`config.mk`:
```
export PLATFORM = asap7
export DESIGN_NAME = vram_arbiter
export DESIGN_NICKNAME = d
export VERILOG_FILES = /design/src/rtl/vram_arbiter.sv
export SDC_FILE = /design/constraint.sdc
export NUM_CORES = 1
export LEC_CHECK = 0
export BUFFER_PORTS_ARGS = -buffer_cell BUFx2_ASAP7_75t_R
export CAP_MARGIN = 15
export CORE_UTILIZATION = 53
export CORNER = TC
export DETAILED_ROUTE_END_ITERATION = 12
export PLACE_DENSITY = 0.89
export SLEW_MARGIN = 20
export SYNTH_ARGS = -nofsm -noshare
export SYNTH_HDL_FRONTEND = slang
export SYNTH_SLANG_ARGS = --single-unit
```
`constraint.sdc`:
```
# times in ps, capacitances in fF
create_clock -name pixClk -period 260 [get_ports pixClk]
set_input_delay 26 -clock pixClk [delete_from_list [all_inputs] [get_ports pixClk]]
set_output_delay 26 -clock pixClk [all_outputs]
set_load 5 [all_outputs]
```
`src/rtl/vram_arbiter.sv`:
```
// VRAM port arbiter: fixed-slot video reads win the bus, and snooped CPU writes
// are posted into a circular FIFO that drains one entry per cycle outside read slots.
module vram_arbiter #(
  parameter int ADDR_W     = 15,
  parameter int DATA_W     = 8,
  parameter int NUM_BUF    = 2,
  parameter int BSEL_W     = (NUM_BUF > 1) ? $clog2(NUM_BUF) : 1,
  parameter int FIFO_DEPTH = 4,
  parameter int SEQ_W      = 3,
  parameter int VID_SLOT   = 0
) (
  input  logic              pixClk,
  input  logic              nReset,
  input  logic [SEQ_W-1:0]  seq,
  input  logic              vidReq,
  input  logic [ADDR_W-1:0] vidAddr,
  input  logic [BSEL_W-1:0] vidBufSel,
  output logic [DATA_W-1:0] vidData,
  output logic              vidValid,
  input  logic              wrValid,
  input  logic [ADDR_W-1:0] wrAddr,
  input  logic [DATA_W-1:0] wrData,
  input  logic [BSEL_W-1:0] wrBuf,
  output logic              wrReady,
  output logic              wrOverflow,
  output logic [ADDR_W-1:0] vramAddr,
  output logic [DATA_W-1:0] vramDout,
  input  logic [DATA_W-1:0] vramDin,
  output logic              vramDoe,
  output logic              nvramOE,
  output logic              nvramWE,
  output logic [NUM_BUF-1:0] nvramCE
);

  localparam int PTR_W = $clog2(FIFO_DEPTH) + 1;
  localparam int IDX_W = PTR_W - 1;

  typedef enum logic [1:0] {IDLE, READ, WRITE} state_t;

  state_t r_state;
  state_t w_state_next;

  logic [ADDR_W-1:0] r_mem_addr [FIFO_DEPTH];
  logic [DATA_W-1:0] r_mem_data [FIFO_DEPTH];
  logic [BSEL_W-1:0] r_mem_buf  [FIFO_DEPTH];

  logic [PTR_W-1:0]   r_wr_ptr;
  logic [PTR_W-1:0]   r_rd_ptr;
  logic [PTR_W-1:0]   w_count;
  logic               w_empty;
  logic               w_push;
  logic               w_pop;
  logic [ADDR_W-1:0]  w_head_addr;
  logic [DATA_W-1:0]  w_head_data;
  logic [BSEL_W-1:0]  w_head_buf;
  logic [NUM_BUF-1:0] w_rd_ce_n;
  logic [NUM_BUF-1:0] w_wr_ce_n;

  logic               r_in_write;
  logic               r_overflow;
  logic [ADDR_W-1:0]  r_vram_addr;
  logic [DATA_W-1:0]  r_vram_dout;
  logic               r_vram_doe;
  logic               r_oe_n;
  logic [NUM_BUF-1:0] r_ce_n;
  logic [DATA_W-1:0]  r_vid_data;
  logic               r_vid_valid;

  // Pointers carry one extra bit so full and empty are distinguishable.
  assign w_count     = r_wr_ptr - r_rd_ptr;
  assign w_empty     = (w_count == '0);
  assign wrReady     = (w_count != PTR_W'(FIFO_DEPTH));
  assign w_push      = wrValid & wrReady;
  assign w_pop       = (w_state_next == WRITE);
  assign w_head_addr = r_mem_addr[r_rd_ptr[IDX_W-1:0]];
  assign w_head_data = r_mem_data[r_rd_ptr[IDX_W-1:0]];
  assign w_head_buf  = r_mem_buf[r_rd_ptr[IDX_W-1:0]];

  // Out-of-range buffer selects match no bit, so no chip is enabled.
  for (genvar gi = 0; gi < NUM_BUF; gi++) begin : g_ce
    assign w_rd_ce_n[gi] = (vidBufSel != BSEL_W'(gi));
    assign w_wr_ce_n[gi] = (w_head_buf != BSEL_W'(gi));
  end

  always_comb begin
    w_state_next = IDLE;
    if (vidReq && (seq == SEQ_W'(VID_SLOT))) begin
      w_state_next = READ;
    end else if (!w_empty) begin
      w_state_next = WRITE;
    end
  end

  always_ff @(posedge pixClk) begin
    if (w_push) begin
      r_mem_addr[r_wr_ptr[IDX_W-1:0]] <= wrAddr;
      r_mem_data[r_wr_ptr[IDX_W-1:0]] <= wrData;
      r_mem_buf[r_wr_ptr[IDX_W-1:0]]  <= wrBuf;
    end
  end

  always_ff @(posedge pixClk or negedge nReset) begin
    if (!nReset) begin
      r_state     <= IDLE;
      r_wr_ptr    <= '0;
      r_rd_ptr    <= '0;
      r_overflow  <= 1'b0;
      r_in_write  <= 1'b0;
      r_vram_addr <= '0;
      r_vram_dout <= '0;
      r_vram_doe  <= 1'b0;
      r_oe_n      <= 1'b1;
      r_ce_n      <= '1;
      r_vid_data  <= '0;
      r_vid_valid <= 1'b0;
    end else begin
      r_state <= w_state_next;
      if (w_push) r_wr_ptr <= r_wr_ptr + PTR_W'(1);
      if (w_pop)  r_rd_ptr <= r_rd_ptr + PTR_W'(1);
      if (wrValid && !wrReady) r_overflow <= 1'b1;
      // The closing edge of a READ cycle captures the bus.
      if (r_state == READ) r_vid_data <= vramDin;
      r_vid_valid <= (r_state == READ);
      r_in_write  <= w_pop;
      r_vram_doe  <= w_pop;
      r_oe_n      <= (w_state_next != READ);
      case (w_state_next)
        READ: begin
          r_vram_addr <= vidAddr;
          r_ce_n      <= w_rd_ce_n;
        end
        WRITE: begin
          r_vram_addr <= w_head_addr;
          r_vram_dout <= w_head_data;
          r_ce_n      <= w_wr_ce_n;
        end
        default: begin
          r_vram_addr <= '0;
          r_ce_n      <= '1;
        end
      endcase
    end
  end

  // Strobe only in the low half so address and data settle around it.
  assign nvramWE    = ~r_in_write | pixClk;
  assign nvramOE    = r_oe_n;
  assign nvramCE    = r_ce_n;
  assign vramAddr   = r_vram_addr;
  assign vramDout   = r_vram_dout;
  assign vramDoe    = r_vram_doe;
  assign vidData    = r_vid_data;
  assign vidValid   = r_vid_valid;
  assign wrOverflow = r_overflow;

endmodule

```
==> results.toml, run 1 <==
[outcome]
status = "finished with violations"
violations = "setup timing"

[sta]
period_share_pct = 121
slew_headroom_pct = 52.8
fin_crit_ps = 314
slew_viol_final = 0
max_freq_mhz = 3190
hold_viol = 0
setup_viol = 101
clock_skew_ps = 5.80
tightest_slew_ps = 151
setup_ws_ps = -53.9
rsz0062_at_grt = "true"

[pwr]
powerDensity_mw_per_mm2 = 35100
power.leakage_nw = 111
peakVddDrop_uv = 10300

[setup_path]
crit_arrival_ps = 288
crit_path_max_incr_delay_ps = 68
slowest_stage = "DFFASRHQNx1"
cp_num_buf_inv = 3
required_ps = 234
startpoint_type = "flip-flop"
worst_setup_path_end_kind = "primary output"
worstPathCellList = "XOR2x2 -> BUFx3 -> AND3x4 -> INVx2 -> BUFx6f"
worstPathMaxFanout = 2
crit_type = "reg -> out"
crit_family = "flip-flops"

[synth]
synthTopCellsByArea = "DFFHQNx1, DFFASRHQNx1, OA21x2"
yosysMostFrequentCell = "OA21x2"
ys_seq_area_share_pct = 47.6
synth.avg_cell_area_um2 = 0.136
syn_area_um2 = 93.9
async_flop_share_pct = 31.4
ys.warnings.count = 1
synth_ff_type = "DFFHQNx1"
synth_seq_cells = 140
synth_top_area_cell = "DFFHQNx1"
yosysTopAreaCellShare_pct = 29.8
synth.distinct_cells = 34
synth_cells = 691
synth_common_cells = "OA21x2, INVx1, DFFHQNx1"

[route]
vias = 8663
dr.pass1.iters = 4
remaining_drc_errors = 0
wl_per_cell_um = 2.49
routed_wirelength_um = 2930
viasPerCell = 7.37
ant_nets = 0
drt_iter0_markers = 217

[final_layout]
synthToLayoutAreaGrowth_pct = 39.3
insertedDiodeCount = 0
final_layout_size_suffix_gt1_share_pct = 54.2
final_area_um2 = 131
final_net_count = 1119

[global_routing]
grt_pass1_wl_um = 3940
grt_max_degree = 43
grt_pass1_vias = 7718
grt_overflow = 0
grt_usage_pct = 13.5

[place]
post_dp_cell_area_um2 = 105
portBuffers = 93
place_congestion = 0.550
dpl.hpwl_um = 1290
dpl_worst_slack_ps = 4.88

[floorplanning]
num_io_pins = 94
die_h_um = 15.3
die_area_um2 = 234
die_x_um = 15.3
start_util_pct = 53.5
num_rows = 49
coreArea_um2 = 176

[min_path]
hp-class = "in -> reg"

[cts]
cts.clk_slew.worst_paths_ps = 16
clk_latency_ps = 108
cts_tree = "done"

[run]
maxCapViolCount = 0
area by class of cell:
class	instances	area (µm²)
tie cells	44	1.92
inverters	116	5.13
clock buffers	27	5.82
multi-input cells	380	39.3
well taps	98	2.86
flip-flops and latches	140	44.7
clock inverters	9	0.977
repair buffers	361	30.2
fillers	543	44.8
per-layer routing:
layer / vias up / wire length, µm / share of wire, % / global-route usage (%)
M1: 2997 / - / - / -
M2: 4546 / 848 / 29 / 27.2
M3: 965 / 1510 / 52 / 29.9
M4: 151 / 415 / 14 / 3.71
M5: 4 / 149 / 5.1 / 4.47
M6: 0 / 2 / 0.068 / 0
M7: - / 0 / 0 / 0
worst reg2reg max path: cells and delay by family, from the launching register on:
family / cells / stage delay, ps
buf+inv: 1 / 27
compound gates: 1 / 55
xor+xnor: 2 / 71
simple gates: 1 / 41
flops: 1 / 66
cells by family after synthesis:
kind of cell | count (synthesis) | synth area share (%)
DFF | 140 | 47.6
other | 1 | 0.0466
AOI/OAI and AO/OA | 199 | 22.8
and+or+nand+nor | 173 | 17.3
xor gates and xnor gates | 8 | 1.40
buffers and inverters | 170 | 10.9
flip-flops by register name (all words and copies together) (netlist names):
signal / flops
vramDout: 8
wrOverflow: 1
r_mem_addr: 60
vidData: 8
r_state: 2
vramAddr: 15
r_mem_buf: 4
r_rd_ptr: 3
r_mem_data: 32
r_wr_ptr: 3
nvramOE: 1
vidValid: 1
nvramCE: 2
report_power, final:
part           internal (mW)  leakage [nW]  total (mW)  switching (mW)
sequential              1.21          29.6        1.39           0.183
clock                  0.489          9.73       0.785           0.295
combinational           1.22          71.2        2.42            1.20
total                   2.92           111        4.59            1.67
timing repair:
item | CTS | global route
hold endpoints to repair | 169 | 11
setup buffers | 7 | 4
gates resized for setup | 22 | 46
cloned | 3 | 11
hold buffers | 193 | 11
endpoints found under the setup margin | 27 | 98
pin swaps | 1 | 53
through the flow:
| stage | TNS (ps) | hold WS [ps] | cells | util (%) | total power, mW |
|---|---|---|---|---|---|
| after global placement | 0 | 41.0 | 911 | 59.6 | 3.37 |
| after global routing | -1024 | -0.00212 | 1175 | 74.5 | 4.66 |
| final | -903 | 2.80 | 1175 | 74.5 | 4.59 |
| after detailed placement | 0 | 41.4 | 911 | 59.6 | 3.40 |
| after CTS | -100 | -8.70 | 1149 | 72.4 | 4.30 |
| after floorplan | -44.8 | -0.668 | 734 | - | 3.10 |
path summary, 6_finish.rpt:
kind                            slack [ps]                to        startpoint  depth (start not counted)
worst max-delay path                   -54           wrReady       r_rd_ptr[2]                          5
worst min-delay path                     3  r_mem_addr[0][4]         wrAddr[4]                          5
worst max register to register         -15       r_rd_ptr[2]       r_rd_ptr[2]                          5
worst min register to register          68  r_mem_data[3][1]  r_mem_data[3][1]                          2
max in group asynchronous              165       vramAddr[0]            nReset                          8
min in group asynchronous               14        vidData[7]            nReset                          7
placed cells by master, fill, tap and decap left out, drive strengths merged:
master and instances:
NAND3 1, TIEHI 44, AO22 15, CKINVDC 1, AND3 2, NOR3 2, INV 124, OR2 1
AO33 1, AO31 2, XOR2 3, NOR2 12, OA21 121, DFFASRHQN 44, OR4 48, OAI21 1
AO21 25, BUF 388, OR3 33, DFFHQN 96, AOI22 1, NAND2 73, AND2 1, XNOR2 5
OA22 1, OA211 32
No activity file was read; power rests on OpenSTA's default activity.
==> inputs of run 2 (changes only) <==
--- a/config.mk
+++ b/config.mk
@@ -11,5 +11,7 @@
 export CORNER = TC
 export DETAILED_ROUTE_END_ITERATION = 12
+export HOLD_SLACK_MARGIN = 3.0
 export PLACE_DENSITY = 0.89
+export RECOVER_POWER = 25
 export SLEW_MARGIN = 20
 export SYNTH_ARGS = -nofsm -noshare
==> constraint.sdc (replaced) <==
# times in ps, capacitances in fF
create_clock -name pixClk -period 260 [get_ports pixClk]
set_input_delay 13 -clock pixClk [delete_from_list [all_inputs] [get_ports pixClk]]
set_output_delay 13 -clock pixClk [all_outputs]
set_load 5 [all_outputs]
==> results.toml, run 2 (synthesis results as in run 1) <==
[outcome]
status = "finished with violations"
violations = "setup timing"

[floorplanning]
num_rows = 49
die_h_um = 15.3
start_util_pct = 53.5
die_area_um2 = 234
num_io_pins = 94
coreArea_um2 = 176
die_x_um = 15.3

[place]
post_dp_cell_area_um2 = 105
dpl.hpwl_um = 1280
portBuffers = 93
place_congestion = 0.544

[route]
dr.pass1.iters = 4
drt_iter0_markers = 283
ant_nets = 0
wl_per_cell_um = 2.54
routed_wirelength_um = 3140
remaining_drc_errors = 0
vias = 9229
viasPerCell = 7.46

[pwr]
power_switching_mw = 1.72
seq_power_share_pct = 30.1
powerDensity_mw_per_mm2 = 33900
power.leakage_nw = 117
peakVddDrop_uv = 10600
swShare_pct = 37.1
internal-power_mw = 2.91
clockPowerShare_pct = 14.7
comb_power_share_pct = 55.3

[sta]
setup_ws_ps = -44.7
setup_viol = 114
fin_crit_ps = 305
slew_headroom_pct = 52.8
tightest_slew_ps = 151
rsz0062_at_grt = "true"
period_share_pct = 117
max_freq_mhz = 3280
clock_skew_ps = 5.40
slew_viol_final = 0
hold_viol = 0

[global_routing]
grt_pass1_wl_um = 3550
grt_max_degree = 52
grt_usage_pct = 12.1
grt_overflow = 0
grt_pass1_vias = 7287

[final_layout]
final_net_count = 1181
ff_latch_area_um2 = 44.7
insertedDiodeCount = 0
final_cell_mix = "BUFx2, OA21x2, INVx1"
multi_input_area_um2 = 39.5
synthToLayoutAreaGrowth_pct = 45.1
fillers = 521
final_common_cell = "BUFx2"
final_util_pct = 77.6
final_layout_size_suffix_gt1_share_pct = 57.0
largest_register_ffs = 60
final_area_um2 = 136

[setup_path]
worst_setup_path_end_kind = "primary output"
startpoint_type = "flip-flop"
worstPathMaxFanout = 2
crit_type = "reg -> out"
required_ps = 247
crit_arrival_ps = 292

[cts]
clk_latency_ps = 109
cts_tree = "done"
cts.clk_slew.worst_paths_ps = 16

[run]
maxCapViolCount = 0

[min_path]
hp-class = "in -> reg"
## run 2: cell count changes in the layout (fill, tap and decap cells not counted), moves of 3 or more
cell | previous run | this run
BUFx12f | 4 | 15
BUFx8 | 0 | 3
INVx3 | 5 | 8
BUFx24 | 4 | 0
BUFx6f | 34 | 31
BUFx3 | 23 | 18
BUFx2 | 296 | 358
## run 2: cell type report
type | instances | share of cell area [%]
clock buffer | 28 | 3.56
inverter | 116 | 3.79
multi-input combinational | 380 | 29.0
tap | 98 | 2.10
timing repair buffer | 423 | 26.9
clock inverter | 8 | 0.481
tie | 44 | 1.41
sequential | 140 | 32.8
## run 2: what timing repair did
item                                    CTS  global route
hold buffers                            191            72
cloned                                    0            17
endpoints found under the hold margin   181            31
setup buffers                             4            11
resized for setup                         3            90
pin swaps                                 5            65
endpoints found under the setup margin    1            95
## run 2: final timing paths
kind                       slack, ps               end  cells after the start        startpoint
max                              -45           wrReady                      5       r_rd_ptr[2]
min                                6        r_state[1]                      5            seq[0]
max reg2reg                      -24  r_mem_addr[3][6]                      8       r_rd_ptr[2]
min reg2reg                       67  r_mem_data[3][2]                      2  r_mem_data[3][2]
max in group asynchronous        161      vramAddr[12]                      9            nReset
min in group asynchronous         12           nvramOE                      8            nReset
## run 2: power by group through the flow
stage | Clock, mW | Combinational, mW | Sequential, mW
after floorplan | 0.0135 | 1.72 | 1.37
after global placement | 0.0182 | 1.98 | 1.38
after detailed placement | 0.0182 | 2.00 | 1.39
after CTS | 0.660 | 2.11 | 1.36
after global routing | 0.694 | 2.60 | 1.40
final | 0.678 | 2.55 | 1.39
## run 2: per-stage QoR
step                      power, mW  cells  worst slack [ps]  hold WS, ps  TNS [ps]
final                          4.62   1237             -44.7         6.29     -1796
after global routing           4.69   1237             -52.4         2.00     -2094
after CTS                      4.13   1140             -48.0        -40.3      -232
after detailed placement       3.41    910              3.22         28.7         0
after global placement         3.38    910              8.03         27.8         0
after floorplan                3.10    734             -2.24        -13.7     -44.8
## run 2: critical path, cell delays in order, from the launching register on
cell and delay (ps):
DFFASRHQNx1 66, XOR2x2 44, BUFx3 20, AND3x4 27
INVx3 7, BUFx6f 18
## run 2: per-layer routing
layer | share of wire [%] | routed length (µm) | vias up | GRT usage, %
M2 | 27 | 862 | 4700 | 25.4
M6 | 0 | 0 | 0 | 0
M1 | - | - | 3122 | -
M7 | 0 | 0 | - | 0
M4 | 16 | 501 | 212 | 3.35
M5 | 5.1 | 160 | 2 | 3.93
M3 | 51 | 1610 | 1193 | 26.0
==> inputs of run 3 (changes only) <==
- ABC_AREA: not set -> 1
- PLACE_DENSITY: 0.89 -> 0.75
- SETUP_SLACK_MARGIN: not set -> 50.0
==> results.toml, run 3 <==
[outcome]
status = "finished with violations"
violations = "setup timing"

[setup_path]
reg2reg_depth = 11
required_ps = 247
worst_setup_path_end_kind = "primary output"
crit_type = "reg -> out"
worstPathMaxFanout = 4
startpoint_type = "flip-flop"
crit_arrival_ps = 330
crit_path_max_incr_delay_ps = 81
slowest_stage = "DFFASRHQNx1"
worstPathCellList = "NOR2x1 -> OAI21x1 -> NOR2x1 -> OAI21x1 -> BUFx3 -> BUFx6f"

[synth]
synth_xor_area_share_pct = 1.21
synth.distinct_cells = 31
synth.avg_cell_area_um2 = 0.139
synth_common_cells = "NAND2x1, DFFHQNx1, INVx1"
synth_comb_area_leader = "simple AND/OR/NAND/NOR gates"
synthTopCellsByArea = "DFFHQNx1, DFFASRHQNx1, NAND2x1"
yosysMostFrequentCell = "NAND2x1"
synth_cells = 765
syn_area_um2 = 106
ys_seq_area_share_pct = 42.0
synth_compound_area_share_pct = 19.1
synth_simple_gate_area_share_pct = 28.9
yosysTopAreaCellShare_pct = 26.3
synth_top_area_cell = "DFFHQNx1"
synth_ff_type = "DFFHQNx1"
synthAdderAreaFrac_pct = 0
synth_seq_cells = 140
ys.warnings.count = 1
async_flop_share_pct = 31.4

[floorplanning]
num_rows = 52
die_x_um = 16.2
die_area_um2 = 261
coreArea_um2 = 198
start_util_pct = 53.8
die_h_um = 16.2
num_io_pins = 94

[final_layout]
synthToLayoutAreaGrowth_pct = 45.3
insertedDiodeCount = 0
fillers = 673
final_cell_mix = "BUFx2, DFFHQNx1, INVx1, BUFx3, NAND2x1"
ff_latch_area_um2 = 44.7
largest_register_ffs = 60
final_net_count = 1272
multi_input_area_um2 = 55.4
final_layout_size_suffix_gt1_share_pct = 49.9
final_common_cell = "BUFx2"

[sta]
hold_viol = 0
setup_ws_ps = -83.1
max_freq_mhz = 2910
slew_headroom_pct = 42.5
period_share_pct = 132
fin_crit_ps = 343
clock_skew_ps = 5.37
rsz0062_at_grt = "true"
tightest_slew_ps = 184
setup_viol = 130
slew_viol_final = 0
hold_ws_ps = 6.05

[global_routing]
grt_overflow = 0
grt_usage_pct = 12.9
grt_pass1_wl_um = 4240
grt_pass1_vias = 8139
grt_max_degree = 49

[cts]
cts.clk_slew.worst_paths_ps = 17
clk_latency_ps = 108
cts_tree = "done"

[place]
portBuffers = 93
dpl_worst_slack_ps = -46.0
dpl.hpwl_um = 1370
place_congestion = 0.550

[run]
maxCapViolCount = 0

[pwr]
peakVddDrop_uv = 13100
power.leakage_nw = 132
finalPower_mw = 5.01
powerDensity_mw_per_mm2 = 32400

[route]
dr.pass1.iters = 4
ant_nets = 0
wl_per_cell_um = 2.34
viasPerCell = 6.81
drt_iter0_markers = 196
vias = 9086
routed_wirelength_um = 3120
remaining_drc_errors = 0

[min_path]
hp-class = "in -> async"
-- run 3: changes by cell type in the layout (fill, tap and decap cells not counted), sizes merged, moves of 33 or more --
cell,before,now
AO21,25,75
NAND2,73,162
NAND3,1,49
NOR2,12,60
OA21,121,15
OAI21,1,50
OR3,33,0
OR4,48,0
-- run 3: what timing repair did --
item / in CTS / in global routing
pin swaps: 41 / 30
setup buffers: 31 / 12
hold buffers: 217 / 28
gates resized for setup: 161 / 13
endpoints found under the hold margin: 171 / 14
endpoints found under the setup margin: 169 / 169
gates cloned: 16 / 0
-- run 3: per-stage QoR --
| step | area, µm² | setup TNS, ps | util [%] | std cells |
|---|---|---|---|---|
| detailed placement | 118 | -4726 | 59.9 | 995 |
| global route | 155 | -9996 | 78.1 | 1334 |
| finish | 155 | -9068 | 78.1 | 1334 |
| global placement | 118 | -4291 | 59.9 | 995 |
| floorplan | 110 | -6253 | - | 808 |
| CTS | 151 | -6978 | 76.1 | 1294 |
-- run 3: logic make-up after synthesis --
family | after synthesis
DFF | 140
xor gates and xnor gates | 8
AOI/OAI and AO/OA | 186
and+or+nand+nor | 278
buffers and inverters | 152
other | 1
-- run 3: power by group --
group          internal (mW)  switching, mW
clock network          0.431          0.275
logic                   1.35           1.60
registers               1.18          0.172
-- run 3: area by class of cell --
cell class              instances  area share [%]
inverters                      97            2.82
tie cells                      44            1.25
well taps                     104            1.96
multi-input cells             472            35.9
clock buffers                  31            3.54
repair buffers                441            25.5
flip-flops and latches        140            28.9
clock inverters                 5           0.217
-- run 3: routing by layer --
| layer | up-vias | track usage [%] | routed length, µm |
|---|---|---|---|
| M6 | 0 | 0 | 0 |
| M7 | - | 0 | 0 |
| M2 | 4874 | 28.7 | 983 |
| M1 | 3318 | - | - |
| M3 | 794 | 27.2 | 1640 |
| M4 | 100 | 3.47 | 392 |
| M5 | 0 | 3.55 | 99 |
-- run 3: final timing paths --
check	start	endpoint	slack, ps
max	r_rd_ptr[0]	wrReady	-83
min	nReset	vidData[7]	6
max reg2reg	r_rd_ptr[1]	r_mem_addr[0][0]	-83
min reg2reg	r_mem_addr[0][7]	r_mem_addr[0][7]	60
max in group asynchronous	nReset	vramDout[3]	144
min in group pixClk	wrAddr[5]	r_mem_addr[3][5]	7
-- run 3: worst max-delay path: cells and delay by family, from the launching register on --
family	cells	cell delay (ps)
simple gates	2	55
flops	1	81
buf+inv	2	40
compound gates	2	43
